File: config.mk
export PLATFORM = asap7
export DESIGN_NAME = uart_rx_line_buf
export DESIGN_NICKNAME = d
export VERILOG_FILES = /design/src/rtl/uart_pkg.sv /design/src/rtl/uart_rx_line_buf.sv
export SDC_FILE = /design/constraint.sdc
export NUM_CORES = 1
export LEC_CHECK = 0
export ABC_CLOCK_PERIOD_IN_PS = 396
export BUFFER_PORTS_ARGS = -buffer_cell BUFx2_ASAP7_75t_R
export CORE_MARGIN = 2
export CORE_UTILIZATION = 28
export CORNER = TC
export DETAILED_ROUTE_END_ITERATION = 12
export HOLD_SLACK_MARGIN = 12.0
export SYNTH_ARGS = -nofsm -noshare
export SYNTH_HDL_FRONTEND = slang
export SYNTH_SLANG_ARGS = --single-unit
export TNS_END_PERCENT = 20
File: constraint.sdc
# times in ps, capacitances in fF
create_clock -name clk -period 396 [get_ports clk]
set_input_delay 79.2 -clock clk [delete_from_list [all_inputs] [get_ports clk]]
set_output_delay 79.2 -clock clk [all_outputs]
set_load 1 [all_outputs]
File: src/rtl/uart_pkg.sv
// Shared UART definitions: ASCII constants, line-buffer state encoding and
// baud timing used by the receiver, transmitter and line buffer.
package uart_pkg;

  localparam logic [7:0] CHAR_LF = 8'h0A;
  localparam logic [7:0] CHAR_CR = 8'h0D;

  localparam logic ST_FILL  = 1'b0;
  localparam logic ST_DRAIN = 1'b1;

  typedef enum logic {
    S_FILL  = ST_FILL,
    S_DRAIN = ST_DRAIN
  } line_state_e;

  // 12 MHz board clock at 115200 baud: ~104 clk per bit, ~1042 per 10-bit frame.
  localparam int unsigned CLK_HZ    = 12_000_000;
  localparam int unsigned BAUD      = 115_200;
  localparam int unsigned BAUD_DIV  = CLK_HZ / BAUD;
  localparam int unsigned BAUD_HALF = BAUD_DIV / 2;

endpackage

File: src/rtl/uart_rx_line_buf.sv
// Collects received bytes into a line and replays the line as a valid/ready
// byte stream once a terminator arrives or the buffer fills.
module uart_rx_line_buf
  import uart_pkg::*;
#(
  parameter int unsigned DEPTH    = 32,
  parameter logic [7:0]  TERM     = CHAR_LF,
  parameter bit          STRIP_CR = 1'b1
) (
  input  logic                       clk,
  input  logic                       rst,
  input  logic [7:0]                 rx_byte,
  input  logic                       rx_strobe,
  output logic [7:0]                 out_data,
  output logic                       out_valid,
  input  logic                       out_ready,
  output logic                       out_last,
  output logic [$clog2(DEPTH+1)-1:0] line_len,
  output logic                       line_trunc,
  output logic [7:0]                 drop_cnt
);

  localparam int unsigned CW = $clog2(DEPTH + 1);
  localparam int unsigned AW = (DEPTH > 1) ? $clog2(DEPTH) : 1;
  localparam logic [CW-1:0] DEPTH_C = CW'(DEPTH);
  localparam logic [CW-1:0] ONE_C   = CW'(1);

  logic [7:0]    mem_q [DEPTH];
  line_state_e   state_q;
  logic [CW-1:0] wr_cnt_q;
  logic [CW-1:0] rd_idx_q;
  logic [CW-1:0] line_len_q;
  logic          line_trunc_q;
  logic          out_valid_q;
  logic          out_last_q;
  logic [7:0]    out_data_q;
  logic [7:0]    drop_cnt_q;

  logic          is_strip;
  logic          is_term;
  logic          store_en;
  logic [CW-1:0] wr_cnt_d;
  logic [CW-1:0] rd_idx_d;
  logic [CW-1:0] last_idx;

  // NOTE: every signal gets a value at the top of always_comb so no path
  // leaves it unassigned, which would otherwise infer a latch.
  always_comb begin
    is_strip = STRIP_CR && (rx_byte == CHAR_CR);
    is_term  = (rx_byte == TERM);
    store_en = (state_q == S_FILL) && rx_strobe && !is_strip && !is_term;
    wr_cnt_d = wr_cnt_q + ONE_C;
    rd_idx_d = rd_idx_q + ONE_C;
    last_idx = line_len_q - ONE_C;
  end

  // NOTE: the line buffer is deliberately not reset; entries are only read
  // after being written for the current line, so reset would add no value.
  always_ff @(posedge clk) begin
    if (store_en) begin
      mem_q[wr_cnt_q[AW-1:0]] <= rx_byte;
    end
  end

  // NOTE: all state here uses non-blocking assignments so every register
  // samples pre-edge values, independent of statement order.
  always_ff @(posedge clk) begin
    if (rst) begin
      state_q      <= S_FILL;
      wr_cnt_q     <= '0;
      rd_idx_q     <= '0;
      line_len_q   <= '0;
      line_trunc_q <= 1'b0;
      out_valid_q  <= 1'b0;
      out_last_q   <= 1'b0;
      out_data_q   <= 8'h00;
      drop_cnt_q   <= 8'h00;
    end else begin
      // Any byte arriving while a line is being drained is lost.
      if ((state_q == S_DRAIN) && rx_strobe && (drop_cnt_q != 8'hFF)) begin
        drop_cnt_q <= drop_cnt_q + 8'h01;
      end

      case (state_q)
        S_FILL: begin
          if (rx_strobe && !is_strip) begin
            if (is_term) begin
              if (wr_cnt_q != '0) begin
                state_q      <= S_DRAIN;
                line_len_q   <= wr_cnt_q;
                line_trunc_q <= 1'b0;
                rd_idx_q     <= '0;
                out_valid_q  <= 1'b1;
                out_data_q   <= mem_q[0];
                out_last_q   <= (wr_cnt_q == ONE_C);
              end
            end else begin
              wr_cnt_q <= wr_cnt_d;
              // DEPTH >= 2, so a full line never ends on its first byte.
              if (wr_cnt_d == DEPTH_C) begin
                state_q      <= S_DRAIN;
                line_len_q   <= DEPTH_C;
                line_trunc_q <= 1'b1;
                rd_idx_q     <= '0;
                out_valid_q  <= 1'b1;
                out_data_q   <= mem_q[0];
                out_last_q   <= 1'b0;
              end
            end
          end
        end

        S_DRAIN: begin
          if (out_ready) begin
            if (out_last_q) begin
              state_q      <= S_FILL;
              wr_cnt_q     <= '0;
              rd_idx_q     <= '0;
              line_len_q   <= '0;
              line_trunc_q <= 1'b0;
              out_valid_q  <= 1'b0;
              out_last_q   <= 1'b0;
              out_data_q   <= 8'h00;
            end else begin
              rd_idx_q   <= rd_idx_d;
              out_data_q <= mem_q[rd_idx_d[AW-1:0]];
              out_last_q <= (rd_idx_d == last_idx);
            end
          end
        end

        default: state_q <= S_FILL;
      endcase
    end
  end

  assign out_data   = out_data_q;
  assign out_valid  = out_valid_q;
  assign out_last   = out_last_q;
  assign line_len   = line_len_q;
  assign line_trunc = line_trunc_q;
  assign drop_cnt   = drop_cnt_q;

endmodule
Word-level counts from Yosys, hierarchy flattened
Memories as Yosys holds them, arrays and structs flattened.
Cells that the tools add are included.
- flip-flop bits (word level): 38
- latch bits: 0
- RAM bits: 256
- memory bits (read-only): 0
- memories: 1
- $add $sub $neg: 4
- $mul: 0
- divide/modulo/power cells: 0
- order comparisons: 0
- equality and inequality tests: 12
- shift operators: 0
- mux-type cells: 51
- bitwise gates (word level): 1
- reductions and logical operators: 12
- memory list (name ; words ; bits a word ; rd ports ; clocked after Yosys merged registers in ; wr ports ; line ; RTL):
    mem_q ; 32 ; 8 ; 2 ; 0 ; 1 ; uart_rx_line_buf.sv:28 ; logic [7:0] mem_q [DEPTH];
- operator list (operator ; number):
    $mux 6 ; 14
    $mux 8 ; 6
    $pmux 6 s2 ; 3
    $mux 1 ; 23
    $eq 8x4->1 const B ; 2
    $pmux 8 s2 ; 1
    $add 6x1->6 const B ; 2
    $add 8x1->8 const B ; 1
    $ne 8x8->1 const B ; 1
    $pmux 1 s2 ; 4
    $reduce_and 4->1 ; 2
    $eq 6x1->1 const B ; 1
    $eq 6x6->1 ; 1
    $eq 6x6->1 const B ; 1
    $logic_and 1x1->1 ; 6
    $ne 3x2->1 const B ; 2
    $reduce_bool 6->1 ; 1
    $sub 6x1->6 const B ; 1
    $reduce_and 5->1 ; 1
    $ne 2x1->1 const B ; 2
    $ne 2x2->1 const B ; 2
    $logic_not 1->1 ; 2
    $not 1->1 ; 1

Longest topological paths before layout
Gate-level depths: netlist of run 1.
- depth in word-level cells: 6
- depth in mapped cells: 10
- mapped depth without buffers: 6

Least setup slack after synthesis of run 1
Ideal clock, no wire load.
- kind: input to register
- start point: in rx_byte[2]
- end point: mem mem_q[0][6]
- library setup time: 18.0 ps
- arrival time: 329.7 ps
- required time: 378.0 ps
- setup slack: 48.3 ps
- stages on the path: 10
- path buffers: 4
- cell sequence: BUFx3 > INVx3 > OR3x1 > AOI21x1 > BUFx3 > OR4x2 > BUFx6f > BUFx6f > NAND2x1 > OA21x2
- longest elaborated chain between the ends: 6
- elaborated cells on any way between the ends: 8
- RTL lines (what ; line ; RTL):
    from (decl) ; uart_rx_line_buf.sv:12 ; input logic [7:0] rx_byte,
    $eq 8x4->1 ; uart_rx_line_buf.sv:49 ; is_strip = STRIP_CR && (rx_byte == CHAR_CR);
    $logic_not 1->1 ; uart_rx_line_buf.sv:51 ; store_en = (state_q == S_FILL) && rx_strobe && !is_strip && !is_term;
    $logic_and 1x1->1 ; uart_rx_line_buf.sv:51 ;
    $logic_and 1x1->1 * ; uart_rx_line_buf.sv:51 ;
    $mux 1 * ; uart_rx_line_buf.sv:60 ; if (store_en) begin
    $mux 1 (implied by the code) * ; uart_rx_line_buf.sv:61 ; mem_q[wr_cnt_q[AW-1:0]] <= rx_byte;
    to (decl) ; uart_rx_line_buf.sv:28 ;
Mark *: on every way between the ends. The rest lies on a longest branch, timed or not.

Worst setup path in the final report of run 1
- start point: reg rd_idx_q[1]
- end point: reg out_data_q[2] (netlist: out_data[2])
- longest elaborated chain between the ends: 5
- RTL lines (what ; line ; RTL):
    from (decl) ; uart_rx_line_buf.sv:31 ; logic [CW-1:0] rd_idx_q;
    from (signal assigned) ; uart_rx_line_buf.sv:125 ; rd_idx_q <= rd_idx_d;
    $add 6x1->6 ; uart_rx_line_buf.sv:53 ; rd_idx_d = rd_idx_q + ONE_C;
    $mem_v2 32x8 ; -- ;
    $mux 8 ; uart_rx_line_buf.sv:115 ; if (out_last_q) begin
    $mux 8 ; uart_rx_line_buf.sv:114 ; if (out_ready) begin
    $pmux 8 s2 ; uart_rx_line_buf.sv:84 ; case (state_q)
    to (signal assigned) ; uart_rx_line_buf.sv:94 ; out_data_q <= mem_q[0];
    to (signal assigned) ; uart_rx_line_buf.sv:106 ; out_data_q <= mem_q[0];
    to (signal assigned) ; uart_rx_line_buf.sv:126 ; out_data_q <= mem_q[rd_idx_d[AW-1:0]];
    to (decl) ; uart_rx_line_buf.sv:36 ; logic [7:0] out_data_q;
Every way passes these cells. The select of a mux whose other input is x is not followed.
A chain may end at the register's enable or synchronous reset.

==> results of run 1 <==
-- worst max path at each step --
| stage | startpoint | end | slack (ps) | depth (start not counted) |
|---|---|---|---|---|
| 6_report | rd_idx_q[1]$_SDFFE_PP0P_ | out_data[2]$_SDFFE_PP0P_ | 9 | 7 |
| 5_1_grt | rd_idx_q[1]$_SDFFE_PP0P_ | out_data[2]$_SDFFE_PP0P_ | 6 | 7 |
| 4_1_cts | rd_idx_q[1]$_SDFFE_PP0P_ | out_data[2]$_SDFFE_PP0P_ | 25 | 6 |
| 3_5_place_dp | rx_byte[0] | out_data[5]$_SDFFE_PP0P_ | 28 | 9 |
| 3_3_place_gp | rx_byte[0] | out_data[5]$_SDFFE_PP0P_ | 28 | 9 |
| 2_1_floorplan | rx_byte[2] | mem_q[0][6]$_DFFE_PP_ | 48 | 10 |
-- flip-flops by register name, indices dropped and copies added (netlist names), 6 cells and up --
register,count
drop_cnt,8
line_len,6
mem_q,256
out_data,8
rd_idx_q,6
wr_cnt_q,6
-- report_power, final --
part | internal [uW] | total, uW | switching [uW]
Clock | 373 | 687 | 314
Sequential | 932 | 956 | 23.9
Combinational | 69.4 | 138 | 68.0
Total | 1370 | 1780 | 406
-- metal layers --
layer | part of all wire | up-vias | global-route usage
M6 | 0 | 0 | 0
M7 | 0 | - | 0
M1 | - | 5434 | -
M3 | 0.47 | 870 | 0.121
M5 | 0.017 | 0 | 0.00725
M4 | 0.10 | 60 | 0.0174
M2 | 0.41 | 8288 | 0.152
-- layout make-up --
cell class,instances,share of cell area
multi-input combinational,1034,0.476
sequential,294,0.384
timing repair buffer,114,0.0516
tap,253,0.0330
clock buffer,31,0.0322
inverter,111,0.0221
clock inverter,1,0.00157
-- cell families after synthesis --
| family | after synthesis | synth area share |
|---|---|---|
| simple gates | 486 | 0.208 |
| xor+xnor | 16 | 0.0121 |
| flops | 294 | 0.406 |
| buf+inv | 263 | 0.0918 |
| compound gates | 532 | 0.282 |
-- metrics by stage --
stage	hold slack, ps	instance area (um^2)	instances
global placement	52.6	215	1801
CTS	19.2	223	1833
finish	24.9	223	1838
floorplan	50.2	211	1591
global route	19.7	223	1838
detailed placement	53.0	215	1801
-- repair_timing --
item                       4_1_cts  5_1_grt
setup endpoints to repair        0        8
gates resized for setup          0        1
setup buffers                    0        4
hold endpoints to repair         0        0
-- placed cells by master, fill, tap and decap left out, types with 8 or more instances in the layout --
cell type  netlist  final
OAI21x1         15     15
NAND2x1        237    237
OA211x2         44     44
AO21x1         102    102
AND3x1          76     76
OA222x2         18     18
DFFHQNx1       294    292
BUFx6f          41     26
OR4x2           10     10
AND4x1           8      8
BUFx3           22     49
AND2x2          46     45
XNOR2x2         13     13
BUFx2           87     42
OR4x1           27     27
OA22x2          18     18
OAI22x1         17     17
INVx1          109    109
AO221x1         16     16
OR3x1           33     33
AOI21x1         43     43
OA21x2         230    230
BUFx16f          0     17
NOR2x1          34     34
-- worst register-to-register path, stage by stage (launching register included) --
cell      delay (ps)
DFFHQNx3          93
BUFx3             34
NOR3x1            49
XNOR2x2           61
AND3x1            37
OA211x2           49
OR3x1             34
OA21x2            26
==> results.md, run 1 <==
- Post-Syn Area: between 200 and 250 um^2
- Post-route ant nets: 0
- Vias in the first global route: approximately 13000
- Net count after synthesis: 1603
- M3 wire length: roughly 2.5 mm
- DRC Markers: 0
- Core outline area: 747 um^2
- Min-delay src: rx_byte[0]
- First-pass GRT wire length: around 7.7 mm
- Wl on M2: around 2.2 mm
- Normalized max-slew margin: 0.539
- Setup TNS: 0 ps
- Final worst path period share: 0.978
- Max incr delay on CP: between 90 and 100 ps
- Maximum number of pins on one net before global-route repair: about 70
- Slew at the pin closest to its max-slew limit: 148 ps
- Leak: ~0.24 uW
- Worst Setup End Kind: flip-flop
- Final wirelength: ~5.3 mm
- Ys async rst share: 0
- Hold Path End: mem_q[3][0]$_DFFE_PP_
- FF-to-FF End: out_data[2]$_SDFFE_PP0P_
- Power per cell area: roughly 8000 nW/um^2
- Max Cap Viol: 0
- CTS sink cnt: approximately 290
- Tmin final: slightly below 400 ps
- Vias/cell: between 7 and 8
- Top-count cell post-synth: DFFHQNx1
- Die Width: ~31 um
- Final WS setup: a little under 9 ps
- Final net count: between 1500 and 2000
- Clock latency on the worst-skew pair: 91 ps
- DR WL M4: 528 um
- Routed via count: 14700
- Worst Hold Path Cells: 2
- Worst min-delay path category: input pin to flip-flop
- CP max-delay cell: DFFHQNx3
- Port Buf Inserts: 36
- Multi-input logic area: 106 um^2
- WL/cell: 2.89 um
- Reg2reg start: rd_idx_q[1]$_SDFFE_PP0P_
- Outcome: completed
- Ys flop type: DFFHQNx1
- Congestion Overflow GR: 0
- Crit-path cells: BUFx3 -> NOR3x1 -> XNOR2x2 -> AND3x1 -> OA211x2 -> OR3x1 -> OA21x2
- Slew Limit Fails: 0
- Clock Tree Buf Depth: 3
- Post-synthesis sequential area ratio: 0.406
- Fin util: 0.299
- Total CTS buffers: 18
- Flip-flop and latch area: between 80 and 90 um^2
- Top cells by area, synth: DFFHQNx1, OA21x2, NAND2x1, AO21x1, AND3x1
- Crit path buffers/inverters: 1
- Gate Count Post-Synth: roughly 1600
- Placement row count: 101
- Mean Syn Cell Area: approximately 0.13 um^2
- Syn-to-layout area delta: 5.71%
- Die H: between 30 and 40 um
- Critical path class: flip-flop to flip-flop
- Setup slack after placement: ~28 ps
- Crit Path Max Fanout: 11
- Worst Path Required: around 480 ps
- Synthesized flop and latch total: just under 300
- Synth area leader: DFFHQNx1
- N_diodes: 0
- Die ar.: approximately 990 um^2
- R2R Setup Slk: approximately 9 ps
- Initial core utilization: 0.283
- Hold Buf Count CTS: 0
- Crit-path leading delay family: simple AND/OR/NAND/NOR gates
- 1st-iter DRT viols: approximately 360
- Overall Global Routing Usage: 0.0613
- Root buffer cell: BUFx8
- Post-DP HPWL: 3.67 mm
- Share of post-route cells with drive strength above 1: 0.347
- Arr. time, crit path: approximately 470 ps
- Fmax: between 2000 and 3000 MHz
- Area share of the largest cell type after synthesis: 0.406
- Reg clk slew, reported paths: 17 ps
- Warning count from the yosys run: 1
- Final Hold Viols: 0
- Io pins: 37
- Power Total: approximately 1800 uW
- Peak supply drop: ~3.6 mV
- Post-route clock skew: around 11 ps
- Final setup fails: 0
- TritonCTS clock tree: done
- Commonest cells in the netlist: DFFHQNx1, NAND2x1, OA21x2
- Fill cell count: 3328
- Htree depth: 1
- R2r worst-path depth: 7
- GP Congestion: 0.590
- Unique cell type count in the Yosys netlist: 40
- Pre-antenna DRT Iters: 4
- Crit path launch type: flip-flop
- RSZ-0062 raised after global routing: no
Note: power is estimated with default switching activity, not from simulation.
==> run 2: changes to the inputs <==
Settings changed: PLACE_DENSITY set to 0.52.
==> results.md, run 2 (synthesis results as in run 1) <==
- Outcome: completed
- Crit-path leading delay family: compound AO/OA/AOI/OAI gates
- CTS sink cnt: around 290
- Crit Path Max Fanout: 60
- Clock Tree Buf Depth: 3
- Overall Global Routing Usage: 0.0638
- Total CTS buffers: 18
- Final Hold Viols: 0
- Placed cell area: approximately 220 um^2
- Slew at the pin closest to its max-slew limit: approximately 140 ps
- TritonCTS clock tree: done
- 1st-iter DRT viols: 300
- Max Cap Viol: 0
- Hold Buf Count CTS: 0
- Initial core utilization: 0.283
- Final setup fails: 0
- Core outline area: ~750 um^2
- Htree depth: 1
- Leak: 0.239 uW
- Die Width: approximately 31 um
- R2R Setup Slk: about 20 ps
- Final net count: 1587
- Post-route clock skew: between 9 and 10 ps
- Peak supply drop: roughly 5.6 mV
- Post-DP HPWL: around 3.8 mm
- Fmax: between 2000 and 3000 MHz
- Final wirelength: about 5.5 mm
- Setup bufs post-CTS: 0
- Tmin final: 376 ps
- Syn-to-layout area delta: 5.72%
- Routed via count: 14600
- Crit path launch type: flip-flop
- Final worst path period share: 0.950
- Worst Path Required: approximately 480 ps
- Critical path class: flip-flop to flip-flop
- Root buffer cell: BUFx8
- Worst min-delay path category: input pin to flip-flop
- Most common cell after layout, fill and taps aside: DFFHQNx1
- Vias in the first global route: around 13000
- Congestion Overflow GR: 0
- Crit-path cells: BUFx6f -> BUFx10 -> OA211x2 -> OR3x1 -> OA211x2 -> OR3x1 -> OA21x2
- RSZ-0062 raised after global routing: no
- N_diodes: 0
- Reg clk slew, reported paths: between 15 and 20 ps
- Largest register FFs: roughly 260
- DRC Markers: 0
- Normalized max-slew margin: 0.550
- First-pass GRT wire length: 7.91 mm
- Arr. time, crit path: between 400 and 500 ps
- Post-route ant nets: 0
- Power Total: 1810 uW
- Crit path buffers/inverters: 2
- Clock latency on the worst-skew pair: approximately 90 ps
- Port Buf Inserts: 36
- Max incr delay on CP: around 74 ps
- Fill cell count: 3269
- Worst Setup End Kind: flip-flop
- Placement row count: roughly 100
- GP Congestion: 0.577
- Power per cell area: between 8000 and 9000 nW/um^2
- Io pins: 37
- Post-route cell area: 223 um^2
- Die ar.: a little under 1000 um^2
- Die H: about 31 um
- Most frequent cells in the layout: DFFHQNx1, NAND2x1, OA21x2
- WL/cell: around 3.0 um
- Maximum number of pins on one net before global-route repair: 61
- Vias/cell: slightly below 8
- Share of post-route cells with drive strength above 1: 0.348
- CP max-delay cell: DFFHQNx3
- Slew Limit Fails: 0
- CTS resizes: 0
- Setup TNS: 0 ps
- Pre-antenna DRT Iters: 6
run 2: routing by layer:
metal,track usage,vias up,wire length [um]
M1,-,5437,-
M2,0.163,8388,2400
M3,0.123,721,2520
M4,0.0161,56,460
M5,0.00832,2,92
M6,0,0,2
M7,0,-,0
run 2: stage by stage:
| stage | hold WS [ps] | util | setup slack [ps] | std cells |
|---|---|---|---|---|
| after floorplan | 50.2 | - | 48.3 | 1591 |
| after global placement | 52.5 | 0.289 | 19.3 | 1808 |
| after detailed placement | 53.3 | 0.289 | 18.3 | 1808 |
| after CTS | 25.7 | 0.299 | 29.5 | 1840 |
| after global routing | 27.6 | 0.299 | 14.6 | 1840 |
| final | 31.8 | 0.299 | 20.0 | 1840 |
run 2: final timing paths:
check	start	endpoint	cells after the start
max	rd_idx_q[1]$_SDFFE_PP0P_	out_data[2]$_SDFFE_PP0P_	7
max reg2reg	rd_idx_q[1]$_SDFFE_PP0P_	out_data[2]$_SDFFE_PP0P_	7
min reg2reg	mem_q[5][0]$_DFFE_PP_	mem_q[5][0]$_DFFE_PP_	1
min	out_ready	state_q$_SDFF_PP0_	3
run 2: tightest hold or removal path: stages:
cell     delay (ps)
BUFx2            21
AO21x1           23
AOI21x1           9
run 2: where the power goes:
group	total (uW)	leakage, uW	switching (uW)	internal [uW]
registers	954	0.0634	23.4	931
clock network	720	0.0118	327	394
logic	139	0.164	69.6	69.1
total	1810	0.239	420	1390
run 2: area by class of cell:
cell class	instances	area, um^2	area share
clock inverters	5	0.394	0.00176
multi-input cells	1034	106	0.475
repair buffers	116	11.4	0.0512
well taps	253	7.38	0.0330
clock buffers	27	7.32	0.0328
flip-flops and latches	294	85.8	0.384
inverters	111	4.93	0.0221
==> run 3: changes to the inputs <==
Settings changed: ABC_CLOCK_PERIOD_IN_PS 396 to unset, CAP_MARGIN set to 10, CORE_UTILIZATION 28 to 40, PLACE_DENSITY 0.52 to 0.65.
==> results.md, run 3 (synthesis results as in run 1) <==
- Root buffer cell: BUFx8
- Crit path launch type: flip-flop
- Die Width: around 27 um
- R2r worst-path depth: 6
- Clock Tree Buf Depth: 3
- Pre-antenna DRT Iters: 4
- Congestion Overflow GR: 0
- Setup bufs post-CTS: 0
- Final wirelength: 5.09 mm
- Post-route ant nets: 0
- Worst Setup End Kind: flip-flop
- TritonCTS clock tree: done
- First-pass GRT wire length: 7.43 mm
- Fin util: 0.424
- Worst Hold Path Cells: 3
- Setup TNS: 0 ps
- Max Cap Viol: 0
- Post-DP HPWL: 3.40 mm
- Final setup fails: 0
- Maximum number of pins on one net before global-route repair: 77
- Initial core utilization: 0.407
- Leak: 0.236 uW
- Worst min-delay path category: input pin to flip-flop
- Routed via count: about 15000
- Die ar.: roughly 730 um^2
- Hold Buf Count CTS: 0
- Io pins: 37
- Share of post-route cells with drive strength above 1: 0.347
- Most common cell after layout, fill and taps aside: DFFHQNx1
- DRC Markers: 0
- Peak supply drop: about 3.3 mV
- Most frequent cells in the layout: DFFHQNx1, NAND2x1, OA21x2
- WL/cell: between 2 and 3 um
- Arr. time, crit path: about 460 ps
- Power per cell area: approximately 8100 nW/um^2
- Final worst path period share: 0.960
- Fmax: 2630 MHz
- Post-route clock skew: approximately 10 ps
- Total CTS buffers: 18
- Vias/cell: around 8.4
- Largest register FFs: 256
- Tmin final: between 300 and 400 ps
- N_diodes: 0
- CTS sink cnt: slightly below 300
- Critical path class: flip-flop to flip-flop
- GP Congestion: ~0.60
- Slew Limit Fails: 0
- Crit Path Max Fanout: between 70 and 80
- Final net count: about 1600
- Clock latency on the worst-skew pair: 90 ps
- Syn-to-layout area delta: 4.12%
- 1st-iter DRT viols: around 350
- Overall Global Routing Usage: 0.0802
- Worst Path Required: roughly 480 ps
- Normalized max-slew margin: 0.514
- Slew at the pin closest to its max-slew limit: approximately 160 ps
- Vias in the first global route: 12400
- Final Hold Viols: 0
- Reg clk slew, reported paths: 17 ps
- Outcome: completed
- RSZ-0062 raised after global routing: no
- Placement row count: 84
- Core outline area: around 520 um^2
- CTS resizes: 0
- Htree depth: 1
- Port Buf Inserts: 36
- Die H: 27.0 um
-- run 3: cell types whose count changed in the layout (fill, tap and decap cells not counted), moves of 2 or more --
cell | previous run | this run
BUFx3 | 51 | 58
BUFx6f | 27 | 22
INVx3 | 5 | 1
BUFx2 | 38 | 41
BUFx10 | 4 | 2
-- run 3: through the flow --
step / setup slack, ps / instances / area, um^2 / hold WS, ps / power [uW]
after floorplan: 48.3 / 1591 / 211 / 50.2 / 1100
after global placement: 19.6 / 1723 / 213 / 52.1 / 1120
after detailed placement: 17.0 / 1723 / 213 / 52.6 / 1120
after CTS: 29.2 / 1754 / 220 / 25.7 / 1790
after global routing: 15.3 / 1754 / 220 / 25.0 / 1820
final: 16.0 / 1754 / 220 / 27.0 / 1790
-- run 3: critical path, stage by stage, from the launching register on --
cell	delay, ps
DFFHQNx3	94
BUFx6f	49
OA211x2	65
OR3x1	33
OA211x2	41
OR3x1	31
OA21x2	24
-- run 3: layout make-up --
type                    instances  area, um^2
clock buffers                  30        7.22
clock inverters                 1       0.117
fillers                      2440         299
inverters                     111        4.93
multi-input cells            1034         106
flip-flops and latches        294        85.8
well taps                     168        4.90
repair buffers                116        10.9
-- run 3: report_power, final --
group	total [uW]	internal, uW	switching (uW)
clock network	694	377	317
registers	956	932	23.8
logic	138	69.2	68.2
total	1790	1380	409
-- run 3: path summary, 6_finish.rpt --
kind                            startpoint                  endpoint  slack, ps
setup / recovery  rd_idx_q[1]$_SDFFE_PP0P_  out_data[2]$_SDFFE_PP0P_         16
hold / removal                   out_ready        state_q$_SDFF_PP0_         27
setup reg to reg  rd_idx_q[1]$_SDFFE_PP0P_  out_data[2]$_SDFFE_PP0P_         16
hold reg to reg     mem_q[13][3]$_DFFE_PP_    mem_q[13][3]$_DFFE_PP_         52
-- run 3: per-layer routing --
layer	global-route usage	vias up	part of all wire	wire length, um
M1	-	5436	-	-
M2	0.205	8264	0.42	2140
M3	0.156	893	0.46	2350
M4	0.0184	74	0.10	510
M5	0.00982	0	0.017	87
M6	0	0	0	0
M7	0	-	0	0
